File: config.mk
export PLATFORM = asap7
export DESIGN_NAME = instr_fetch_unit
export DESIGN_NICKNAME = d
export VERILOG_FILES = /design/src/rtl/instr_fetch_unit.sv
export SDC_FILE = /design/constraint.sdc
export NUM_CORES = 1
export LEC_CHECK = 0
export BUFFER_PORTS_ARGS = -buffer_cell BUFx2_ASAP7_75t_R
export CAP_MARGIN = 10
export CORE_UTILIZATION = 40
export CORNER = TC
export CTS_CLUSTER_SIZE = 28
export DETAILED_ROUTE_END_ITERATION = 10
export GPL_ROUTABILITY_DRIVEN = 0
export MAX_ROUTING_LAYER = M5
export PLACE_DENSITY = 0.67
export SLEW_MARGIN = 25
export SYNTH_ARGS = -nofsm -noshare
export SYNTH_HDL_FRONTEND = slang
export SYNTH_SLANG_ARGS = --single-unit
File: constraint.sdc
# times in ps, capacitances in fF
create_clock -name clk -period 500 [get_ports clk]
set_clock_uncertainty 5 [all_clocks]
set_input_delay 75 -clock clk [delete_from_list [all_inputs] [get_ports clk]]
set_output_delay 75 -clock clk [all_outputs]
set_load 2 [all_outputs]
File: src/rtl/instr_fetch_unit.sv
// Program counter, ROM address generator, instruction and immediate registers.
// Optional retired-fetch counter is built only when FETCH_ICOUNT_EN is defined.
module instr_fetch_unit #(
    parameter int          ADDR_W   = 8,
    parameter int          DATA_W   = 8,
    parameter logic [ADDR_W-1:0] RESET_PC = '0
) (
    input  logic              clk,
    input  logic              rst,
    input  logic [DATA_W-1:0] rom_data,
    input  logic [1:0]        fetch,
    input  logic              PC_en,
    input  logic              pc_in,
    input  logic              im_int,
    output logic [ADDR_W-1:0] rom_addr,
    output logic [3:0]        ins,
    output logic [DATA_W-1:0] ir,
    output logic [DATA_W-1:0] imm,
    output logic              halted,
    output logic [15:0]       icount
);

    typedef enum logic {
        RUN  = 1'b0,
        HALT = 1'b1
    } state_t;

    localparam logic [3:0] OP_HLT = 4'b1111;

    state_t            state;
    logic [ADDR_W-1:0] pc;
    logic              running;
    logic              ir_cap;
    logic              imm_cap;
    logic              hlt_seen;
    logic [ADDR_W-1:0] pc_next;

    assign rom_addr = pc;
    assign ins      = ir[DATA_W-1 -: 4];

    // Decode which registers update this cycle; all events read the old pc.
    always_comb begin
        running  = (state == RUN);
        ir_cap   = running && (fetch == 2'b01) && !pc_in;
        imm_cap  = running && im_int;
        hlt_seen = ir_cap && (rom_data[DATA_W-1 -: 4] == OP_HLT);
        pc_next  = pc;
        if (running && PC_en) begin
            if (pc_in) begin
                pc_next = ADDR_W'(rom_data);
            end else begin
                pc_next = pc + ADDR_W'(1);
            end
        end
    end

    // Run/halt controller; halted is a registered copy of the halt state.
    always_ff @(posedge clk or posedge rst) begin
        if (rst) begin
            state  <= RUN;
            halted <= 1'b0;
        end else begin
            unique case (state)
                RUN: begin
                    if (hlt_seen) begin
                        state  <= HALT;
                        halted <= 1'b1;
                    end
                end
                HALT: begin
                    state  <= HALT;
                    halted <= 1'b1;
                end
                default: begin
                    state  <= RUN;
                    halted <= 1'b0;
                end
            endcase
        end
    end

    // Program counter: increment, jump or hold.
    always_ff @(posedge clk or posedge rst) begin
        if (rst) begin
            pc <= RESET_PC;
        end else begin
            pc <= pc_next;
        end
    end

    // Instruction register captures opcode bytes only.
    always_ff @(posedge clk or posedge rst) begin
        if (rst) begin
            ir <= '0;
        end else if (ir_cap) begin
            ir <= rom_data;
        end
    end

    // Immediate register captures operand bytes independently of fetch.
    always_ff @(posedge clk or posedge rst) begin
        if (rst) begin
            imm <= '0;
        end else if (imm_cap) begin
            imm <= rom_data;
        end
    end

`ifdef FETCH_ICOUNT_EN
    // Saturating count of opcode captures.
    always_ff @(posedge clk or posedge rst) begin
        if (rst) begin
            icount <= '0;
        end else if (ir_cap && (icount != 16'hFFFF)) begin
            icount <= icount + 16'd1;
        end
    end
`else
    assign icount = 16'h0000;
`endif

endmodule
==> results.sh, run 1 <==
export IMPL_synth_comb_area_leader="compound AO/OA/AOI/OAI gates"
export IMPL_period_needed_ps=287
export IMPL_grt_pass1_vias=1454
export IMPL_fin_setup_tns_ps=0
export IMPL_grt_pass1_wl_um=661
export IMPL_postCtsSetupBuffers=0
export IMPL_clock_sinks=26
export IMPL_drt_iter0_drc=8
export IMPL_cts_buffers=3
export IMPL_ys_async_sr_fraction_pct=100
export IMPL_vias=1537
export IMPL_synth_xor_area_share_pct=0
export IMPL_antenna_cells=0
export IMPL_cts_htree_levels=1
export IMPL_wire_per_inst_um=1.47
export IMPL_initial_core_util_pct=41.7
export IMPL_worst_pin_slew_ps=153
export IMPL_viasPerCell=5.51
export IMPL_cp_cell_sequence="INVx1 > OR4x1 > OA211x2 > INVx1"
export IMPL_r2r_end="halted"
export IMPL_syn_inst=165
export IMPL_first_pass_iters=2
export IMPL_outcome="finished clean"
export IMPL_ys_seq_elements=26
export IMPL_crit_end="halted"
export IMPL_io_pins=60
export IMPL_crit_top_cell="INVx1"
export IMPL_reg2reg_from="state"
export IMPL_grt_max_degree=27
export IMPL_max_stage_delay_ps=101
export IMPL_synth_ff_type="DFFASRHQNx1"
export IMPL_tritoncts="built"
export IMPL_cts_resized=0
export IMPL_synthSimpleGateAreaFrac_pct=15.5
export IMPL_yosys_area_top_type="DFFASRHQNx1"
export IMPL_seqCellArea_um2=9.86
export IMPL_track_usage_pct=7.68
export IMPL_cp_data_required_time_ps=534
export IMPL_drtAntennaViolNets=0
export IMPL_hp_class="in2async"
export IMPL_nNetsFinal=244
export IMPL_design_area_um2=25.9
export IMPL_relSlewSlack_pct=52.1
export IMPL_r2r_cells=4
export IMPL_synthTopCellsByCount="34 x INVx1, 26 x DFFASRHQNx1, 23 x BUFx2"
export IMPL_post_route_period_util_pct=57.4
export IMPL_coreArea_um2=50.4
export IMPL_drv_slew=0
export IMPL_leakagePower_nw=20.8
export IMPL_die_area_um2=85.5
export IMPL_syn_area_um2=21.0
export IMPL_dp_hpwl_um=320
export IMPL_multiInputGateArea_um2=7.55
export IMPL_clkTransAtPathRegs_ps=42
export IMPL_areaGrowthSynthToFinish_pct=23.2
export IMPL_yosysMostFrequentCell="INVx1"
export IMPL_vdd_drop_max_v=0.000926
export IMPL_fp_dieW_um=9.25
export IMPL_postCtsHoldBufs=0
export IMPL_crit_path_start_kind="flop"
export IMPL_synthAdderAreaFrac_pct=0
export IMPL_hold_viol_final=0
export IMPL_synth_top_area_share_pct=46.9
export IMPL_top_layer="M5"
export IMPL_cts_max_path_buffers=2
export IMPL_drc=0
export IMPL_wl_m3_um=186
export IMPL_crit_type="reg2reg"
export IMPL_synth_area_leaders="DFFASRHQNx1 47%, OA21x2 9.7%, BUFx2 8.0%"
export IMPL_drt_wl_total_um=409
export IMPL_startpoint="state"
export IMPL_grt_overflow=0
export IMPL_yosysSeqAreaShare_pct=46.9
export IMPL_max_freq_mhz=3480
export IMPL_drv_cap=0
export IMPL_power_per_cell_area_nw_per_um2=3270
export IMPL_row_count=26
export IMPL_ys_types=24
export IMPL_drive_above_1_share_pct=32.6
export IMPL_synth_compound_area_share_pct=20.4
export IMPL_syn_avg_cell_area_um2=0.127
export IMPL_total_power_uw=84.7
export IMPL_m4_length_um=34
export IMPL_portBuffers=43
export IMPL_ys_warn_count=1
export IMPL_wl_m2_um=168
export IMPL_worstSetupEndpointType="flop"
export IMPL_setup_violations=0
export IMPL_rsz0062_at_grt="no"
export IMPL_crit_fanout=18
export IMPL_arrival_ps=320
export IMPL_fp_dieH_um=9.25
export IMPL_clock_latency_ps=49
export IMPL_r2r_setup_slack_ps=213
export IMPL_cts_root_buffer="BUFx2"
export IMPL_crit_path_top_delay_cell="DFFASRHQNx1"
export IMPL_placed_area_um2=25.4
export IMPL_num_fill_cells=325
## cells in the final DEF (no fill, tap or decap), drive strengths merged
cell type and instances:
AND2 2, AND3 2, AND4 1, AO21 8
AO32 5, AOI21 2, BUF 48, DFFASRHQN 26
INV 34, NAND2 19, NOR2 2, OA21 20
OA211 3, OAI21 2, OAI22 1, OR3 5
OR4 4, OR5 1, TIEHI 26, TIELO 16
## per-layer routing
metal | GRT usage (%) | vias to the layer above
M1 | - | 590
M2 | 13.9 | 809
M3 | 11.0 | 107
M4 | 1.65 | 31
M5 | 2.42 | 0
M6 | - | 0
M7 | - | -
## critical path, delay by kind of cell (launching register included)
kind / cells / cell delay (ps)
buf+inv: 2 / 27
flops: 1 / 101
compound gates: 1 / 53
simple gates: 1 / 91
## through the flow
step                      hold slack (ps)  worst slack [ps]  util (%)  std cells
after floorplan                      53.2               264         -        205
after global placement               56.0               210      50.3        274
after detailed placement             56.1               208      50.3        274
after CTS                            38.1               211      50.8        277
after global routing                 27.8               198      51.4        279
final                                28.8               213      51.4        279
## kinds of logic after synthesis
group	Yosys count
other	2
DFF	26
buffers and inverters	60
and+or+nand+nor	36
AOI/OAI and AO/OA	41
## layout make-up
type                       count  share of cell area, %
clock buffer                   3                  0.845
tie                           42                   7.09
tap                           52                   5.86
inverter                      34                   5.74
multi-input combinational     77                   29.2
sequential                    26                   38.1
timing repair buffer          45                   13.2
## registers in the layout, summed over array words and instances (netlist names)
signal,flops
rom_addr,8
imm,8
halted,1
ir,8
state,1
## worst min-delay path by stage
| stage | from | end | slack, ps | cells past startpoint |
|---|---|---|---|---|
| after floorplan | rom_addr[6] | rom_addr[6] | 53 | 1 |
| after global placement | rom_addr[6] | rom_addr[6] | 56 | 1 |
| after detailed placement | rom_addr[6] | rom_addr[6] | 56 | 1 |
| after CTS | rom_data[2] | ir[2] | 38 | 2 |
| after global routing | rst | imm[7] | 28 | 2 |
| final | rst | imm[7] | 29 | 2 |
## power breakdown
part | total (mW) | switching [mW] | internal, mW
registers | 0.0486 | 0.000382 | 0.0482
clock network | 0.0237 | 0.0174 | 0.00632
logic | 0.0124 | 0.00823 | 0.00417
(Power assumes the default switching activity.)
==> run 2, diff against run 1 <==
==> constraint.sdc (replaced) <==
# times in ps, capacitances in fF
create_clock -name clk -period 280 [get_ports clk]
set_clock_uncertainty 5 [all_clocks]
set_input_delay 42 -clock clk [delete_from_list [all_inputs] [get_ports clk]]
set_output_delay 42 -clock clk [all_outputs]
set_load 2 [all_outputs]
==> results.sh, run 2 (synthesis results as in run 1) <==
export IMPL_rsz0062_at_grt="no"
export IMPL_max_freq_mhz=4090
export IMPL_cp_cell_sequence="OR5x1 > OR4x1 > OA21x2 > OAI22x1"
export IMPL_drv_slew=0
export IMPL_clock_sinks=26
export IMPL_areaGrowthSynthToFinish_pct=25.5
export IMPL_drtAntennaViolNets=0
export IMPL_relSlewSlack_pct=56.8
export IMPL_drt_wl_total_um=404
export IMPL_cts_root_buffer="BUFx2"
export IMPL_vias=1554
export IMPL_multiInputGateArea_um2=7.55
export IMPL_outcome="finished clean"
export IMPL_postCtsHoldBufs=0
export IMPL_max_stage_delay_ps=81
export IMPL_hp_class="in2reg"
export IMPL_min_to="imm[6]"
export IMPL_nNetsFinal=248
export IMPL_antenna_cells=0
export IMPL_die_area_um2=85.5
export IMPL_hold_viol_final=0
export IMPL_placed_area_um2=26.0
export IMPL_drc=0
export IMPL_cts_htree_levels=1
export IMPL_vdd_drop_max_v=0.00218
export IMPL_power_per_cell_area_nw_per_um2=6210
export IMPL_r2r_cells=4
export IMPL_clkTransAtPathRegs_ps=44
export IMPL_num_fill_cells=319
export IMPL_crit_path_start_kind="flop"
export IMPL_total_power_uw=164
export IMPL_r2r_setup_slack_ps=35
export IMPL_postCtsSetupBuffers=0
export IMPL_drv_cap=0
export IMPL_tritoncts="built"
export IMPL_portBuffers=43
export IMPL_clock_latency_ps=50
export IMPL_drive_above_1_share_pct=34.1
export IMPL_whs_ps=3.55
export IMPL_cts_max_path_buffers=2
export IMPL_design_area_um2=26.4
export IMPL_setup_violations=0
export IMPL_final_cell_mix="46 x BUFx2, 34 x INVx1, 26 x DFFASRHQNx1, 26 x TIEHIx1, 20 x OA21x2"
export IMPL_cts_buffers=3
export IMPL_hold_depth=2
export IMPL_crit_fanout=5
export IMPL_seqCellArea_um2=9.86
export IMPL_final_common_cell="BUFx2"
export IMPL_hold_start="rom_data[6]"
export IMPL_grt_pass1_wl_um=670
export IMPL_cts_resized=0
export IMPL_crit_path_top_delay_cell="DFFASRHQNx1"
export IMPL_r2r_end="rom_addr[6]"
export IMPL_grt_overflow=0
export IMPL_crit_type="reg2reg"
export IMPL_io_pins=60
export IMPL_first_pass_iters=3
export IMPL_initial_core_util_pct=41.7
export IMPL_arrival_ps=271
export IMPL_viasPerCell=5.47
export IMPL_reg2reg_from="rom_addr[1]"
export IMPL_dp_hpwl_um=319
export IMPL_coreArea_um2=50.4
export IMPL_cp_data_required_time_ps=306
export IMPL_track_usage_pct=7.69
export IMPL_row_count=26
export IMPL_worstSetupEndpointType="flop"
export IMPL_fp_dieW_um=9.25
export IMPL_period_needed_ps=245
export IMPL_worst_pin_slew_ps=138
export IMPL_grt_max_degree=27
export IMPL_leakagePower_nw=21.9
export IMPL_post_route_period_util_pct=87.4
export IMPL_drt_iter0_drc=7
export IMPL_fp_dieH_um=9.25
export IMPL_fin_setup_tns_ps=0
export IMPL_wire_per_inst_um=1.42
export IMPL_startpoint="rom_addr[1]"
export IMPL_grt_pass1_vias=1423
run 2: layout make-up:
cell class,count,area share (%)
multi-input cells,77,28.7
well taps,52,5.75
clock buffers,4,1.49
tie cells,42,6.97
inverters,34,5.64
repair buffers,49,14.1
flip-flops and latches,26,37.4
run 2: report_power, final:
group          internal [mW]  total (mW)  leakage, nW  switching (mW)
registers             0.0861      0.0867         4.97        0.000637
logic                0.00703      0.0216         16.5          0.0146
clock network         0.0231      0.0553        0.443          0.0322
total                  0.116       0.164         21.9          0.0474
run 2: per-layer routing:
metal	wire length [µm]	part of all wire, %	GRT usage, %	vias up
M1	-	-	-	599
M2	169	42	14.5	815
M3	174	43	10.3	107
M4	38	9.4	2.03	33
M5	21	5.2	2.32	0
M6	0	0	-	0
M7	0	0	-	-
run 2: worst max-delay path, delay by kind of cell, from the launching register on:
family	cells	cell delay, ps
and+or+nand+nor	2	106
DFF	1	81
AOI/OAI and AO/OA	2	33
run 2: worst max path at each step:
stage                        endpoint  slack (ps)  cells past startpoint
final                     rom_addr[6]          35                      4
after detailed placement  rom_addr[6]          42                      4
after global placement    rom_addr[6]          43                      4
after CTS                 rom_addr[6]          36                      4
after floorplan           rom_addr[6]          44                      4
after global routing      rom_addr[6]          28                      4
run 2: stage by stage:
| stage | setup slack [ps] | utilization (%) | cells |
|---|---|---|---|
| finish | 35.3 | 52.3 | 284 |
| global route | 27.9 | 52.3 | 284 |
| CTS | 36.3 | 52.3 | 284 |
| detailed placement | 41.5 | 51.5 | 280 |
| global placement | 42.9 | 51.5 | 280 |
| floorplan | 43.8 | - | 205 |
